### config.mk
export PLATFORM = ihp-sg13g2
export DESIGN_NAME = spiker_result_reader
export DESIGN_NICKNAME = d
export VERILOG_FILES = /design/src/rtl/spiker_adapter_pkg.sv /design/src/rtl/spiker_spike_counter.sv /design/src/rtl/spiker_result_reader.sv
export SDC_FILE = /design/constraint.sdc
export NUM_CORES = 1
export LEC_CHECK = 0
export BUFFER_PORTS_ARGS = -buffer_cell sg13g2_buf_2
export CELL_PAD_IN_SITES_DETAIL_PLACEMENT = 0
export CELL_PAD_IN_SITES_GLOBAL_PLACEMENT = 1
export CORE_AREA = 25 25 193 212
export CTS_BUF_LIST = sg13g2_buf_4 sg13g2_buf_8
export CTS_CLUSTER_DIAMETER = 120
export DETAILED_ROUTE_END_ITERATION = 7
export DIE_AREA = 0 0 218 237
export HOLD_SLACK_MARGIN = 0.06
export PLACE_DENSITY_LB_ADDON = 0.15
export SLEW_MARGIN = 40
export SYNTH_ARGS = -nofsm -noshare
export SYNTH_HDL_FRONTEND = slang
export SYNTH_SLANG_ARGS = --single-unit
export TNS_END_PERCENT = 100
### constraint.sdc
create_clock -name clk_i -period 1.7 [get_ports clk_i]
set_input_delay 0.17 -clock clk_i [delete_from_list [all_inputs] [get_ports clk_i]]
set_output_delay 0.17 -clock clk_i [all_outputs]
set_load 0.005 [all_outputs]
### src/rtl/spiker_adapter_pkg.sv
// rtl/spiker_adapter_pkg.sv - shared types and constants for the Spiker adapter
package spiker_adapter_pkg;

  typedef enum logic [1:0] {IDLE, ACCUM, ARGMAX, WRITE} reader_state_e;

  localparam int RESULT_VALID_BIT = 31;
  localparam int RESULT_OVR_BIT   = 16;
  localparam int RESULT_IDX_W     = 16;

  typedef struct packed {
    logic start;
    logic clear;
  } spiker_adapter_reg2hw_t;

  typedef struct packed {
    logic cnt_de;
    logic result_de;
    logic irq;
  } spiker_adapter_hw2reg_t;

  function automatic int n_cnt_reg(input int n_out, input int cnt_width, input int width);
    return (n_out * cnt_width + width - 1) / width;
  endfunction

endpackage

### src/rtl/spiker_spike_counter.sv
// rtl/spiker_spike_counter.sv - saturating per-neuron spike counter
module spiker_spike_counter #(
  parameter int CNT_WIDTH = 8
) (
  input  logic                 clk_i,
  input  logic                 rst_i,
  input  logic                 clr_i,
  input  logic                 inc_i,
  output logic [CNT_WIDTH-1:0] cnt_o
);

  always_ff @(posedge clk_i) begin
    if (rst_i || clr_i) begin
      cnt_o <= '0;
    end else if (inc_i && (cnt_o != '1)) begin
      cnt_o <= cnt_o + CNT_WIDTH'(1);
    end
  end

endmodule

### src/rtl/spiker_result_reader.sv
// rtl/spiker_result_reader.sv - spike accumulation, sequential argmax and hw2reg write-back
module spiker_result_reader
  import spiker_adapter_pkg::*;
#(
  parameter int WIDTH     = 32,
  parameter int N_OUT     = 10,
  parameter int CNT_WIDTH = 8,
  parameter int N_STEPS   = 100,
  localparam int N_CNT_REG = n_cnt_reg(N_OUT, CNT_WIDTH, WIDTH)
) (
  input  logic                       clk_i,
  input  logic                       rst_i,
  input  logic                       start_i,
  input  logic                       clear_i,
  input  logic [N_OUT-1:0]           spikes_i,
  input  logic                       spikes_valid_i,
  output logic                       busy_o,
  output logic [N_CNT_REG*WIDTH-1:0] cnt_d_o,
  output logic                       cnt_de_o,
  output logic [WIDTH-1:0]           result_d_o,
  output logic                       result_de_o,
  output logic                       irq_o
);

  localparam int IDX_W  = (N_OUT > 1) ? $clog2(N_OUT) : 1;
  localparam int STEP_W = $clog2(N_STEPS + 1);
  localparam logic [IDX_W-1:0]  LAST_IDX  = IDX_W'(N_OUT - 1);
  localparam logic [STEP_W-1:0] LAST_STEP = STEP_W'(N_STEPS - 1);

  spiker_adapter_reg2hw_t reg2hw;
  spiker_adapter_hw2reg_t hw2reg_q;

  reader_state_e         state_q;
  logic [STEP_W-1:0]     step_q;
  logic [IDX_W-1:0]      idx_q;
  logic [IDX_W-1:0]      best_idx_q;
  logic [CNT_WIDTH-1:0]  best_cnt_q;
  logic                  ovr_q;
  logic [WIDTH-1:0]      result_q;

  logic [CNT_WIDTH-1:0]  cnt [N_OUT];
  logic                  start_ok;
  logic                  cnt_clr;
  logic                  accept;
  logic [CNT_WIDTH-1:0]  cur_cnt;
  logic                  take;
  logic [IDX_W-1:0]      win_idx;
  logic                  ovr_now;
  logic [WIDTH-1:0]      result_next;

  assign reg2hw   = '{start: start_i, clear: clear_i};
  assign start_ok = reg2hw.start && (state_q == IDLE);
  assign cnt_clr  = reg2hw.clear || start_ok;
  assign accept   = (state_q == ACCUM) && spikes_valid_i;

  for (genvar k = 0; k < N_OUT; k++) begin : g_cnt
    spiker_spike_counter #(
      .CNT_WIDTH(CNT_WIDTH)
    ) u_cnt (
      .clk_i (clk_i),
      .rst_i (rst_i),
      .clr_i (cnt_clr),
      .inc_i (accept && spikes_i[k]),
      .cnt_o (cnt[k])
    );
  end

  // Strict compare keeps the earlier (lower) index on ties.
  assign cur_cnt = cnt[idx_q];
  assign take    = cur_cnt > best_cnt_q;
  assign win_idx = take ? idx_q : best_idx_q;
  assign ovr_now = ovr_q || ((state_q == ARGMAX) && spikes_valid_i);

  always_comb begin
    result_next = '0;
    result_next[RESULT_IDX_W-1:0] = RESULT_IDX_W'(win_idx);
    result_next[RESULT_OVR_BIT]   = ovr_now;
    result_next[RESULT_VALID_BIT] = 1'b1;
  end

  always_comb begin
    cnt_d_o = '0;
    for (int k = 0; k < N_OUT; k++) begin
      cnt_d_o[k*CNT_WIDTH +: CNT_WIDTH] = cnt[k];
    end
  end

  always_ff @(posedge clk_i) begin
    if (rst_i || reg2hw.clear) begin
      state_q    <= IDLE;
      step_q     <= '0;
      idx_q      <= '0;
      best_idx_q <= '0;
      best_cnt_q <= '0;
      ovr_q      <= 1'b0;
      result_q   <= '0;
      hw2reg_q   <= '0;
    end else begin
      hw2reg_q <= '0;
      case (state_q)
        IDLE: begin
          if (reg2hw.start) begin
            state_q  <= ACCUM;
            step_q   <= '0;
            ovr_q    <= 1'b0;
            result_q <= '0;
          end
        end
        ACCUM: begin
          if (spikes_valid_i) begin
            step_q <= step_q + STEP_W'(1);
            if (step_q == LAST_STEP) begin
              state_q    <= ARGMAX;
              idx_q      <= '0;
              best_idx_q <= '0;
              best_cnt_q <= '0;
            end
          end
        end
        ARGMAX: begin
          ovr_q      <= ovr_now;
          best_idx_q <= win_idx;
          best_cnt_q <= take ? cur_cnt : best_cnt_q;
          idx_q      <= idx_q + IDX_W'(1);
          if (idx_q == LAST_IDX) begin
            state_q  <= WRITE;
            result_q <= result_next;
            hw2reg_q <= '{cnt_de: 1'b1, result_de: 1'b1, irq: 1'b1};
          end
        end
        WRITE: begin
          if (spikes_valid_i) ovr_q <= 1'b1;
          state_q <= IDLE;
        end
        default: state_q <= IDLE;
      endcase
    end
  end

  assign busy_o      = (state_q != IDLE);
  assign result_d_o  = result_q;
  assign cnt_de_o    = hw2reg_q.cnt_de;
  assign result_de_o = hw2reg_q.result_de;
  assign irq_o       = hw2reg_q.irq;

endmodule
Word-level counts from Yosys, hierarchy flattened:

Index checks and enable logic that the tools add are counted.

* $add $sub $neg: 12
* magnitude comparators: 2
* equality and inequality tests: 21
* multiplexer cells: 27
* bitwise gates (word level): 2
* reductions and logical operators: 40

Operators by type and width (number)
* 8-bit by 1-bit adder with 8-bit output, second input constant: 10
* 8-bit inequality test, second input constant: 10
* 32-bit two-way mux: 2
* 32-bit one-hot mux with 2 select lines: 1
* 8-bit two-way mux: 5
* 8-bit binary-select mux with 4-bit select: 1
* 1-bit logical AND: 23
* 4-bit one-hot mux with 2 select lines: 2
* 8-bit one-hot mux with 2 select lines: 1
* 7-bit two-way mux: 2
* 7-bit one-hot mux with 2 select lines: 1
* 4-bit two-way mux: 3
* 3-bit AND reduction: 4
* 8-bit greater-than comparator: 1
* 2-bit two-way mux: 4
* 2-bit inequality test, second input constant: 4
* 2-bit one-hot mux with 4 select lines: 1
* 4-bit AND reduction: 2
* 2-bit nonzero test: 4
* 7-bit by 1-bit adder with 7-bit output, second input constant: 1
* 7-bit equality test, second input constant: 1
* 5-bit >= comparator, second input constant: 1
* 4-bit inverter with 5-bit output: 1
* 4-bit by 1-bit adder with 4-bit output, second input constant: 1
* other kinds (12): 18

* bits in registers: 141
* input port bits: 15
* output and inout bits: 132
* word-level logic and storage cells: 124

Depth between registers and ports, before layout:

Gate-level depths: netlist of run 1.

* word-level depth: 8
* depth in mapped cells: 14
* depth with buffers taken out: 9

Modules after synthesis:

A second synthesis of run 1 with hierarchy kept.

* cells, all modules: 905
* area, all modules: 13482.5 µm²

Modules (own cells, without submodules)
* spiker_spike_counter: instances 10, cells each 48, area an instance 785.6 µm²
* spiker_result_reader: instances 1, cells each 425, area an instance 5626.2 µm²

Worst setup path after synthesis of run 1:

Ideal clock, no wire load.

* path type: reg-to-reg
* from: reg idx_q[0]
* to: reg result_q[1], in the netlist result_d_o[1]
* setup time: 0.119 ns
* data arrival time: 1.629 ns
* required time: 1.581 ns
* path slack: -0.048 ns
* cell stages (with the launch flop): 13
* path buffers: 3
* cell sequence: dfrbpq_1 > buf_16 > buf_16 > mux2_1 > o21ai_1 > nor4_1 > or4_1 > nor3_2 > a221oi_1 > a221oi_1 > buf_8 > mux2_1 > a21o_1

* longest elaborated chain between the ends: 8
* elaborated cells between the ends (all ways): 11
* those cells by class: order compare (1); eq/ne (2); mux (6); bitwise (1); reduce/logical (1)

RTL lines
* from (decl): RTL line spiker_result_reader.sv:35 `logic [IDX_W-1:0] idx_q;`
* from (signal assigned): RTL line spiker_result_reader.sv:124 `idx_q <= idx_q + IDX_W'(1);`
* 4-bit inverter with 5-bit output (implied by the code): RTL line spiker_result_reader.sv:69 `assign cur_cnt = cnt[idx_q];`
* 8-bit binary-select mux with 4-bit select: RTL line spiker_result_reader.sv:69
* 8-bit two-way mux (implied by the code) (2 in a row): RTL line spiker_result_reader.sv:69
* 8-bit greater-than comparator: RTL line spiker_result_reader.sv:70 `assign take = cur_cnt > best_cnt_q;`
* 4-bit two-way mux: RTL line spiker_result_reader.sv:71 `assign win_idx = take ? idx_q : best_idx_q;`
* 32-bit two-way mux: RTL line spiker_result_reader.sv:125 `if (idx_q == LAST_IDX) begin`
* 32-bit one-hot mux with 2 select lines: RTL line spiker_result_reader.sv:100 `case (state_q)`
* to (signal assigned): RTL line spiker_result_reader.sv:127 `result_q <= result_next;`
* to (decl): RTL line spiker_result_reader.sv:39 `logic [WIDTH-1:0] result_q;`

Several ways; a longest one is shown, not always the timed one. The select of a mux whose other input is x is not followed.
A chain may end at the register's enable or synchronous reset.

Final worst setup path of run 1:

* from: reg idx_q[0]
* to: reg best_idx_q[0]

* longest elaborated chain between the ends: 7

RTL lines
* 4-bit inverter with 5-bit output (implied by the code): RTL line spiker_result_reader.sv:69
* 8-bit binary-select mux with 4-bit select: RTL line spiker_result_reader.sv:69
* 8-bit two-way mux (implied by the code) (2 in a row): RTL line spiker_result_reader.sv:69
* 8-bit greater-than comparator: RTL line spiker_result_reader.sv:70
* 4-bit two-way mux *: RTL line spiker_result_reader.sv:71
* 4-bit one-hot mux with 2 select lines *: RTL line spiker_result_reader.sv:100
* to (signal assigned): RTL line spiker_result_reader.sv:122 `best_idx_q <= win_idx;`
* to (decl): RTL line spiker_result_reader.sv:36 `logic [IDX_W-1:0] best_idx_q;`

Every way passes the cells marked *; elsewhere a longest branch is shown, timed or not. The select of a mux whose other input is x is not followed.

==> impl_results.md, run 1 <==
- Outcome: complete, but fails checks
- Violations in the final reports: fanout limit, setup timing
- Final hold vios: 0
- Die height: between 200 and 250 um
- Most common flop cell mapped by yosys: sg13g2_dfrbpq_1
- Combinational family with the most area after synthesis: simple AND/OR/NAND/NOR gates
- Total design power: about 7 mW
- Power density normalized to cell area: 419 nW/um2
- CTS tree: built
- DRC violations left: 0
- DRT Wirelength: between 20000 and 30000 um
- Via count of the first global-routing pass: 6267
- Leakage power of the design: around 990 nW
- Share of cells above drive strength 1: between 10% and 20%
- Remaining Overflow, GRT: 0
- Antenna fix cells: 0
- Post-synthesis share of cell area spent on and, or, nand and nor gates: about 27%
- Core outline area: slightly above 30000 um2
- Total track usage: around 7.6%
- Clock-pin slew on the worst setup and hold paths: roughly 0.020 ns
- Initial core utilization: roughly 40%
- Peak fanout along the critical path: 7
- Arrival time reported for the critical path endpoint: 2.10 ns
- Period minus WS final: 1.91 ns
- P&R area growth vs syn: 30.9%
- F_max: between 0.5 and 0.6 GHz
- Inserted tap cell count: 0
- Maximum vdd ir drop: ~6.8 mV
- Setup skew after layout: ~0.0057 ns
- Data required time of the critical path: approximately 1.9 ns
- Total of endpoints with negative setup slack in the final report: 16
- Area share of the largest cell type after synthesis: between 40% and 50%
- CTS H-tree lvls: 5
- Remaining number of nets flagged by the antenna check after routing: 0
- Finished layout cell area: between 15000 and 20000 um2
- Period utilization: 112%
- Quantity of I/O buffers inserted on ports: roughly 100
- Average cell area after synthesis: between 15 and 20 um2
- Area contributors post-synth: sg13g2_dfrbpq_1 44%, sg13g2_nor2_1 7.0%, sg13g2_mux2_1 4.7%
- Initial DRC Count: ~320
- Compound-cell area share of the yosys netlist: ~4.6%
- Number of filler instances in the final layout: 1853
- Start-to-end type of the worst setup path: reg2reg
- Via density: about 5.2
- Xor and xnor fraction of the mapped netlist area: about 8%
- Total of flip-flops plus latches after synthesis: around 110
- Count of placed standard cells in the final layout, fillers left out: about 1200
- Count of warnings emitted by yosys: 1
- Overall die width: between 200 and 250 um
- Max-cap violations: 0
- Area of the mapped netlist: between 10000 and 15000 um2
- Count of final max-slew check failures: 0
- Buffers from clock root to sink, at most: 3
- Worst path setup slack after routing: -0.212 ns
- Max-fanout violation count: 1
- Clock insertion delay at the later pin of the skew report: 0.31 ns
- Number of distinct standard cells referenced by the synthesized netlist: 37
- Count of clock tree sinks: 113
- Unrepaired setup endpoints after global routing: yes
- Commonest cells after routing, fill and taps aside: 160 x sg13g2_buf_1, 117 x sg13g2_nor2_1, 113 x sg13g2_tiehi
- Sequential element share of the synthesized area: around 44%
- Cell Area, Placed: ~15000 um2
- Antenna violations before repair: 0
- Routed vias: around 6000
- Total clock buffers created by CTS: between 40 and 50
- Wire length per cell after detailed routing: around 25 um
- Wire length of the first global-routing pass: around 44000 um
- Final estimated routing congestion in global placement: between 0.5 and 0.6
- Number of top-level pins: ~150
- Type of the most critical hold path: in2reg
- Die ar.: around 52000 um2
- Kind of start point of the critical path: flop
- Element type at the critical path end: flop
- Number of standard-cell rows in the floorplan: 49
- Placed cells: 1103
- Layout net count: 1175
- Slew at the pin with the worst max-slew slack: ~0.34 ns
- Most frequent standard cell in the layout excluding fill and tap cells: sg13g2_buf_1
- Cell type contributing the most total cell area after synthesis: sg13g2_dfrbpq_1
- Pin count of the biggest net entering global routing: 17
- Detailed-placement wirelength estimate: ~24000 um
- Relative slew slack: about 87%
- Cell count after synthesis: between 700 and 800
- Root buffer cell: sg13g2_buf_8
- Fraction of synthesized area in multiplexers: 6.49%
- Detailed-router iteration count before antenna repair: 4
==> cell usage after synthesis, types with 4 or more instances <==
library cell     instances
sg13g2_o21ai_1          10
sg13g2_a21oi_1          37
sg13g2_nand3b_1          8
sg13g2_xor2_1           38
sg13g2_nand4_1          23
sg13g2_nand2b_1         16
sg13g2_and3_1           30
sg13g2_buf_8             9
sg13g2_nor2b_1          19
sg13g2_and2_1           27
sg13g2_dfrbpq_1        113
sg13g2_or2_1            14
sg13g2_nor3_1           15
sg13g2_inv_1            10
sg13g2_a22oi_1           4
sg13g2_buf_1            79
sg13g2_nand2_1          35
sg13g2_xnor2_1          31
sg13g2_nor2_1          120
sg13g2_a21o_1            5
sg13g2_nor4_1            5
sg13g2_mux4_1            6
sg13g2_buf_16            5
sg13g2_nand3_1          54
sg13g2_mux2_1           32
==> sequential cells by signal, summed over array words and instances (netlist names) <==
signal             flops
g_cnt.u_cnt.cnt_o     80
best_cnt_q             8
step_q                 7
result_d_o             6
best_idx_q             4
idx_q                  4
state_q                2
cnt_de_o               1
ovr_q                  1
==> critical path, stage by stage (launching register included) <==
cell             delay, ns
sg13g2_dfrbpq_2       0.24
sg13g2_buf_8          0.11
sg13g2_mux2_1         0.17
sg13g2_o21ai_1        0.13
sg13g2_nor4_1         0.07
sg13g2_or4_1          0.26
sg13g2_nor2b_1        0.09
sg13g2_and4_1         0.17
sg13g2_a221oi_1       0.08
sg13g2_buf_2          0.13
sg13g2_buf_8          0.09
sg13g2_buf_2          0.08
sg13g2_a21oi_1        0.08
sg13g2_nand2b_1       0.08
==> kinds of logic after synthesis <==
| logic type | after synthesis |
|---|---|
| other | 2 |
| and+or+nand+nor | 379 |
| xor gates and xnor gates | 69 |
| AOI/OAI and AO/OA | 59 |
| DFF | 113 |
| muxes | 38 |
| buffers and inverters | 107 |
==> stage by stage <==
stage                     utilization (%)  setup slack [ns]  setup TNS (ns)  hold slack (ns)
after detailed placement             48.0            -0.228           -3.05            0.301
after global routing                 52.6            -0.352           -4.87            0.125
after floorplan                         -            0.0101               0            0.283
after CTS                            52.2            -0.189           -2.49            0.114
final                                52.6            -0.212           -2.90            0.124
after global placement               48.0            -0.218           -2.88            0.299
==> layer usage <==
| layer | share of wire (%) | GRT usage [%] | routed length [um] | up-vias |
|---|---|---|---|---|
| Metal5 | 0 | 0 | 0 | - |
| Metal4 | 1.2 | 0 | 340 | 0 |
| Metal3 | 44 | 12.2 | 13000 | 65 |
| Metal2 | 54 | 19.1 | 16000 | 2702 |
| Metal1 | - | - | - | 3288 |
==> final cells by class <==
type	instances	area (um2)	share of cell area (%)
clock inverter	15	81.6	0.500
tie	155	1120	6.90
clock buffer	49	1160	7.08
timing repair buffer	286	2510	15.4
sequential	113	5540	34.0
inverter	10	54.4	0.334
multi-input combinational	545	5840	35.8
==> power by group <==
| part | internal (mW) | switching [mW] | total (mW) |
|---|---|---|---|
| clock | 2.13 | 0.971 | 3.10 |
| sequential | 3.61 | 0.00101 | 3.61 |
| combinational | 0.0286 | 0.0953 | 0.124 |
| total | 5.76 | 1.07 | 6.83 |
==> path summary, 6_finish.rpt <==
| kind | start | end | slack [ns] | cells after the start |
|---|---|---|---|---|
| setup / recovery | idx_q[0] | best_idx_q[0] | -0.21 | 13 |
| hold / removal | spikes_valid_i | ovr_q | 0.12 | 3 |
| setup reg to reg | idx_q[0] | best_idx_q[0] | -0.21 | 13 |
| hold reg to reg | result_d_o[16] | result_d_o[16] | 0.31 | 2 |
==> repair_timing <==
item,in CTS,in global routing
setup buffers,4,2
pin swaps,5,9
hold buffers,0,0
gates resized for setup,7,18
setup endpoints to repair,16,18
Power figures use the tool's default switching activity.
==> run 2: changes to the inputs <==
Settings changed: CORE_AREA 25 25 193 212 to 25 25 179 197, CTS_BUF_LIST sg13g2_buf_4 sg13g2_buf_8 to sg13g2_buf_8, DIE_AREA 0 0 218 237 to 0 0 204 222.
Clock period 1.7 ns to 2.5 ns, I/O delays scaled along.
==> impl_results.md, run 2 (synthesis results as in run 1) <==
- Outcome: complete, but fails checks (unchanged)
- Violations in the final reports: fanout limit (was fanout limit, setup timing)
- Total clock buffers created by CTS: 49 (unchanged)
- Remaining number of nets flagged by the antenna check after routing: 0 (unchanged)
- Antenna violations before repair: 0 (unchanged)
- Number of filler instances in the final layout: 1443 (was 1853)
- Relative slew slack: 83.3% (was 86.5%)
- Die height: 222 um (was 237 um)
- Cell Area, Placed: 13800 um2 (was 14900 um2)
- Count of clock tree sinks: 113 (unchanged)
- Core outline area: 26000 um2 (was 31000 um2)
- Commonest cells after routing, fill and taps aside: 120 x sg13g2_nor2_1, 113 x sg13g2_dfrbpq_1, 113 x sg13g2_tiehi (was 160 x sg13g2_buf_1, 117 x sg13g2_nor2_1, 113 x sg13g2_tiehi)
- Inserted tap cell count: 0 (unchanged)
- Peak fanout along the critical path: 8 (was 7)
- Max-cap violations: 0 (unchanged)
- Start-to-end type of the worst setup path: reg2reg (unchanged)
- Finished layout cell area: 15100 um2 (was 16300 um2)
- Number of top-level pins: 147 (unchanged)
- Die ar.: 45300 um2 (was 51700 um2)
- Data required time of the critical path: 2.68 ns (was 1.88 ns)
- Period minus WS final: 2.21 ns (was 1.91 ns)
- Initial core utilization: 47.9% (was 40.2%)
- Placed cells: 974 (was 1103)
- Unrepaired setup endpoints after global routing: no (was yes)
- Wire length of the first global-routing pass: 43000 um (was 43900 um)
- Slew at the pin with the worst max-slew slack: 0.419 ns (was 0.338 ns)
- F_max: 0.452 GHz (was 0.523 GHz)
- Initial DRC Count: 234 (was 317)
- Detailed-router iteration count before antenna repair: 4 (unchanged)
- Type of the most critical hold path: in2reg (unchanged)
- Cts repair resizes: 0 (was 7)
- Antenna fix cells: 0 (unchanged)
- Pin count of the biggest net entering global routing: 17 (unchanged)
- DRC violations left: 0 (unchanged)
- CTS tree: built (unchanged)
- Routed vias: 5700 (was 6055)
- Share of cells above drive strength 1: 15.5% (was 16.4%)
- Summed negative setup slack over all endpoints: 0 ns (was -2.90 ns)
- Leakage power of the design: 758 nW (was 990 nW)
- Most flop-heavy register: g_cnt.u_cnt.cnt_o (unchanged)
- Final estimated routing congestion in global placement: 0.644 (was 0.557)
- Quantity of I/O buffers inserted on ports: 104 (unchanged)
- Total of endpoints with negative setup slack in the final report: 0 (was 16)
- Max reg flops: 80 (unchanged)
- Overall die width: 204 um (was 218 um)
- Most frequent standard cell in the layout excluding fill and tap cells: sg13g2_nor2_1 (was sg13g2_buf_1)
- Wire length per cell after detailed routing: 27.5 um (was 25.1 um)
- Layout net count: 1040 (was 1175)
- Total design power: 4.65 mW (was 6.83 mW)
- CTS H-tree lvls: 5 (unchanged)
- Storage cell area: 5540 um2 (about the same)
- Total track usage: 8.45% (was 7.62%)
- Count of placed standard cells in the final layout, fillers left out: 1038 (was 1173)
- Remaining Overflow, GRT: 0 (unchanged)
- Clock insertion delay at the later pin of the skew report: 0.30 ns (was 0.31 ns)
- Element type at the critical path end: flop (unchanged)
- Setup skew after layout: 0.00448 ns (was 0.00569 ns)
- Period utilization: 88.5% (was 112%)
- Final hold vios: 0 (unchanged)
- Root buffer cell: sg13g2_buf_8 (unchanged)
- Largest registers: g_cnt.u_cnt.cnt_o (80), best_cnt_q (8), step_q (7) (unchanged)
- Via count of the first global-routing pass: 5892 (was 6267)
- Buffers from clock root to sink, at most: 3 (unchanged)
- Detailed-placement wirelength estimate: 23100 um (was 24100 um)
- Area occupied by multi-input gates: 5800 um2 (was 5840 um2)
- Number of buffers added to fix hold violations after cts: 0 (unchanged)
- Count of final max-slew check failures: 0 (unchanged)
- Kind of start point of the critical path: flop (unchanged)
- Post-CTS setup repair buffer count: 0 (was 4)
- Arrival time reported for the critical path endpoint: 2.39 ns (was 2.10 ns)
- P&R area growth vs syn: 20.8% (was 30.9%)
- Via density: 5.49 (was 5.16)
- Number of standard-cell rows in the floorplan: 45 (was 49)
- Max-fanout violation count: 1 (unchanged)
- Power density normalized to cell area: 309 nW/um2 (was 419 nW/um2)
- Post-Route Hold Slack: 0.205 ns (was 0.124 ns)
- DRT Wirelength: 28500 um (was 29400 um)
- Clock-pin slew on the worst setup and hold paths: 0.03 ns (was 0.02 ns)
- Maximum vdd ir drop: 8.91 mV (was 6.85 mV)
[run 2: changes by cell type in the layout (fill, tap and decap cells not counted), sizes merged]
cell / before / now
buf: 335 / 200
[run 2: cell type report]
cell class	instances	area share, %
inverters	10	0.361
repair buffers	151	8.71
clock inverters	15	0.542
tie cells	155	7.47
clock buffers	49	7.67
flip-flops and latches	113	36.8
multi-input cells	545	38.5
[run 2: path summary, 6_finish.rpt]
| check | endpoint | slack (ns) | cells past startpoint | from |
|---|---|---|---|---|
| setup / recovery | result_d_o[0] | 0.29 | 12 | idx_q[0] |
| setup reg to reg | result_d_o[0] | 0.29 | 12 | idx_q[0] |
| hold reg to reg | result_d_o[31] | 0.31 | 1 | result_d_o[31] |
| hold / removal | ovr_q | 0.21 | 3 | spikes_valid_i |
[run 2: where the power goes]
group	internal [mW]	switching [mW]
logic	0.0163	0.0646
registers	2.45	0.00119
clock network	1.45	0.665
[run 2: per-stage QoR]
stage / worst slack, ns / util (%)
finish: 0.288 / 57.8
global route: 0.0852 / 57.8
CTS: 0.289 / 57.8
detailed placement: 0.303 / 53.1
global placement: 0.369 / 53.1
floorplan: 0.752 / -
[run 2: routing by layer]
metal | up-vias | part of all wire [%] | routed length [um] | GRT usage (%)
Metal1 | 3013 | - | - | -
Metal5 | - | 0 | 0 | 0
Metal2 | 2592 | 52 | 14900 | 21.2
Metal3 | 95 | 44 | 12700 | 13.3
Metal4 | 0 | 3.3 | 928 | 0.227
[run 2: worst max-delay path, cell delays in order (launching register included)]
cell and delay, ns:
sg13g2_dfrbpq_1 0.27, sg13g2_buf_2 0.19, sg13g2_buf_1 0.15, sg13g2_mux2_1 0.18, sg13g2_nor2_1 0.06, sg13g2_or4_1 0.12, sg13g2_and2_1 0.12, sg13g2_xor2_1 0.13
sg13g2_nand3_1 0.10, sg13g2_a221oi_1 0.21, sg13g2_buf_1 0.23, sg13g2_mux2_1 0.21, sg13g2_a21o_1 0.12
==> run 3: changes to the inputs <==
==> constraint.sdc (replaced) <==
create_clock -name clk_i -period 2.5 [get_ports clk_i]
set_input_delay 0.5 -clock clk_i [delete_from_list [all_inputs] [get_ports clk_i]]
set_output_delay 0.5 -clock clk_i [all_outputs]
set_load 0.005 [all_outputs]
==> impl_results.md, run 3 (synthesis results as in run 1) <==
- Overall die width: 204 um (unchanged)
- R2R depth: 13 (was 12)
- Kind of start point of the critical path: flop (unchanged)
- Outcome: complete, but fails checks (unchanged)
- Quantity of I/O buffers inserted on ports: 104 (unchanged)
- Worst min-delay path startpoint: result_d_o[16] (was spikes_valid_i)
- Share of cells above drive strength 1: 15.5% (unchanged)
- Buffers from clock root to sink, at most: 3 (unchanged)
- Relative slew slack: 82.2% (was 83.3%)
- Initial DRC Count: 294 (was 234)
- Layout net count: 1040 (unchanged)
- Sum of buffers and inverters on the critical path: 4 (was 3)
- Internal Power: 3.92 mW (about the same)
- Final estimated routing congestion in global placement: 0.643 (was 0.644)
- Sw frac: 15.6% (was 15.7%)
- Die height: 222 um (unchanged)
- Die ar.: 45300 um2 (unchanged)
- Summed negative setup slack over all endpoints: 0 ns (unchanged)
- Count of clock tree sinks: 113 (unchanged)
- Detailed-placement wirelength estimate: 23100 um (about the same)
- RR Startpoint: idx_q[0] (unchanged)
- Worst path setup slack after routing: 0.364 ns (was 0.288 ns)
- Clock-pin slew on the worst setup and hold paths: 0.02 ns (was 0.03 ns)
- Maximum vdd ir drop: 5.34 mV (was 8.91 mV)
- CTS tree: built (unchanged)
- Remaining number of nets flagged by the antenna check after routing: 0 (unchanged)
- DRT Wirelength: 28500 um (about the same)
- Storage cell area: 5540 um2 (unchanged)
- Part of the power in combinational logic: 1.8% (was 1.7%)
- Sw Pwr: 722 uW (was 731 uW)
- Part of the total power dissipated in sequential elements: 52.9% (was 52.8%)
- Max-fanout violation count: 1 (unchanged)
- Setup slack after placement: 0.396 ns (was 0.303 ns)
- Number of stages on the worst setup path: 13 (was 12)
- Clock insertion delay at the later pin of the skew report: 0.31 ns (was 0.30 ns)
- Antenna fix cells: 0 (unchanged)
- Via count of the first global-routing pass: 5946 (was 5892)
- CP dominant cell by count: sg13g2_buf_1
- DRC violations left: 0 (unchanged)
- Total clock buffers created by CTS: 49 (unchanged)
- Area occupied by multi-input gates: 5800 um2 (unchanged)
- Number of filler instances in the final layout: 1460 (was 1443)
- Worst r2r dst: best_cnt_q[7] (was result_d_o[0])
- Routed vias: 5666 (was 5700)
- Wire length of the first global-routing pass: 42900 um (was 43000 um)
- Pin count of the biggest net entering global routing: 17 (unchanged)
- Cells traversed along the worst timing path: buf_1, buf_1, mux2_1, nor3_1, nor2_1, a22oi_1, nor2b_1, and4_1, a221oi_1, buf_1, buf_1, a21oi_1, nand2b_1 (was buf_2, buf_1, mux2_1, nor2_1, or4_1, and2_1, xor2_1, nand3_1, a221oi_1, buf_1, mux2_1, a21o_1)
- Start-to-end type of the worst setup path: reg2reg (unchanged)
- Critical path origin: idx_q[0] (unchanged)
- F_max: 0.468 GHz (was 0.452 GHz)
- Element type at the critical path end: flop (unchanged)
- Period minus WS final: 2.14 ns (was 2.21 ns)
- Most flop-heavy register: g_cnt.u_cnt.cnt_o (unchanged)
- Setup slack of the most critical reg-to-reg path: 0.36 ns (was 0.29 ns)
- Final design utilization: 57.8% (about the same)
- Final hold vios: 0 (unchanged)
- Number of top-level pins: 147 (unchanged)
- CTS H-tree lvls: 5 (unchanged)
- Type of the most critical hold path: reg2reg (was in2reg)
- Initial core utilization: 47.9% (unchanged)
- Violations in the final reports: fanout limit (unchanged)
- Leakage power of the design: 752 nW (was 758 nW)
- Part of the power in the clock network: 45.4% (was 45.5%)
- Unrepaired setup endpoints after global routing: no (unchanged)
- Number of buffers added to fix hold violations after cts: 0 (unchanged)
- Most frequent standard cell in the layout excluding fill and tap cells: sg13g2_nor2_1 (unchanged)
- Antenna violations before repair: 0 (unchanged)
- Post-CTS setup repair buffer count: 0 (unchanged)
- Via density: 5.46 (was 5.49)
- Peak fanout along the critical path: 8 (unchanged)
- Power density normalized to cell area: 308 nW/um2 (was 309 nW/um2)
- Data required time of the critical path: 2.69 ns (was 2.68 ns)
- Period utilization: 85.4% (was 88.5%)
- Count of final max-slew check failures: 0 (unchanged)
- Commonest cells after routing, fill and taps aside: 120 x sg13g2_nor2_1, 113 x sg13g2_dfrbpq_1, 113 x sg13g2_tiehi (unchanged)
- Number of standard-cell rows in the floorplan: 45 (unchanged)
- Total track usage: 8.47% (was 8.45%)
- Core outline area: 26000 um2 (unchanged)
- Inserted tap cell count: 0 (unchanged)
- Root buffer cell: sg13g2_buf_8 (unchanged)
- Cts repair resizes: 0 (unchanged)
- Slowest stage cell on the critical path: sg13g2_dfrbpq_1 (unchanged)
- Arrival time reported for the critical path endpoint: 2.32 ns (was 2.39 ns)
- Slew at the pin with the worst max-slew slack: 0.446 ns (was 0.419 ns)
- Max-cap violations: 0 (unchanged)
- Wire length per cell after detailed routing: 27.5 um (about the same)
- Setup skew after layout: 0.0140 ns (was 0.00448 ns)
- Largest stage delay on the critical path: 0.25 ns (was 0.27 ns)
- Detailed-router iteration count before antenna repair: 4 (unchanged)
- Largest registers: g_cnt.u_cnt.cnt_o (80), best_cnt_q (8), step_q (7) (unchanged)
- Cell depth of the worst min-delay path: 2 (was 3)
- Max reg flops: 80 (unchanged)
- Total of endpoints with negative setup slack in the final report: 0 (unchanged)
- Remaining Overflow, GRT: 0 (unchanged)
- CP top delay family: buffers and inverters (unchanged)
- Hold Path End: result_d_o[16] (was ovr_q)
- P&R area growth vs syn: 20.7% (was 20.8%)
-- run 3: cell count changes in the layout (fill, tap and decap cells not counted) --
| cell | delta |
|---|---|
| sg13g2_buf_2 | +1 |
| sg13g2_buf_8 | -1 |
-- run 3: final cells by class --
cell class,count,area share [%]
clock buffers,49,7.68
tie cells,155,7.48
clock inverters,15,0.543
flip-flops and latches,113,36.8
repair buffers,151,8.62
inverters,10,0.362
multi-input cells,545,38.5
-- run 3: power groups by stage --
stage          sequential [mW]  combinational (mW)  clock [mW]
6_report                  2.45              0.0814        2.10
5_1_grt                   2.45              0.0944        2.24
4_1_cts                   2.45              0.0728        2.13
3_5_place_dp              2.47              0.0725           0
3_3_place_gp              2.47              0.0718           0
2_1_floorplan             2.47              0.0632           0
-- run 3: how the worst max path moves through the flow --
| stage | slack (ns) | endpoint |
|---|---|---|
| after global placement | 0.42 | best_idx_q[3] |
| final | 0.36 | best_cnt_q[7] |
| after CTS | 0.38 | best_idx_q[0] |
| after detailed placement | 0.40 | best_idx_q[0] |
| after global routing | 0.20 | best_idx_q[0] |
| after floorplan | 0.75 | result_d_o[1] |
-- run 3: layer usage --
layer	wire length [um]	part of all wire, %	global-route usage, %	vias to the layer above
Metal3	12500	44	13.2	84
Metal4	866	3.0	0.178	0
Metal1	-	-	-	3022
Metal5	0	0	0	-
Metal2	15200	53	21.5	2560
-- run 3: worst reg2reg max path: cells and delay by family (launching register included) --
family          cells  stage delay (ns)
simple gates        5             0.55
buf+inv             4             0.70
mux                 1             0.20
compound gates      3             0.32
flops               1             0.25
-- run 3: through the flow --
stage	std cells	total power, mW	hold WS (ns)	cell area [um2]
floorplan	920	2.54	0.283	13600
global placement	974	2.54	0.306	13800
detailed placement	974	2.55	0.301	13800
CTS	1038	4.66	0.323	15000
global route	1038	4.79	0.335	15000
finish	1038	4.64	0.317	15000
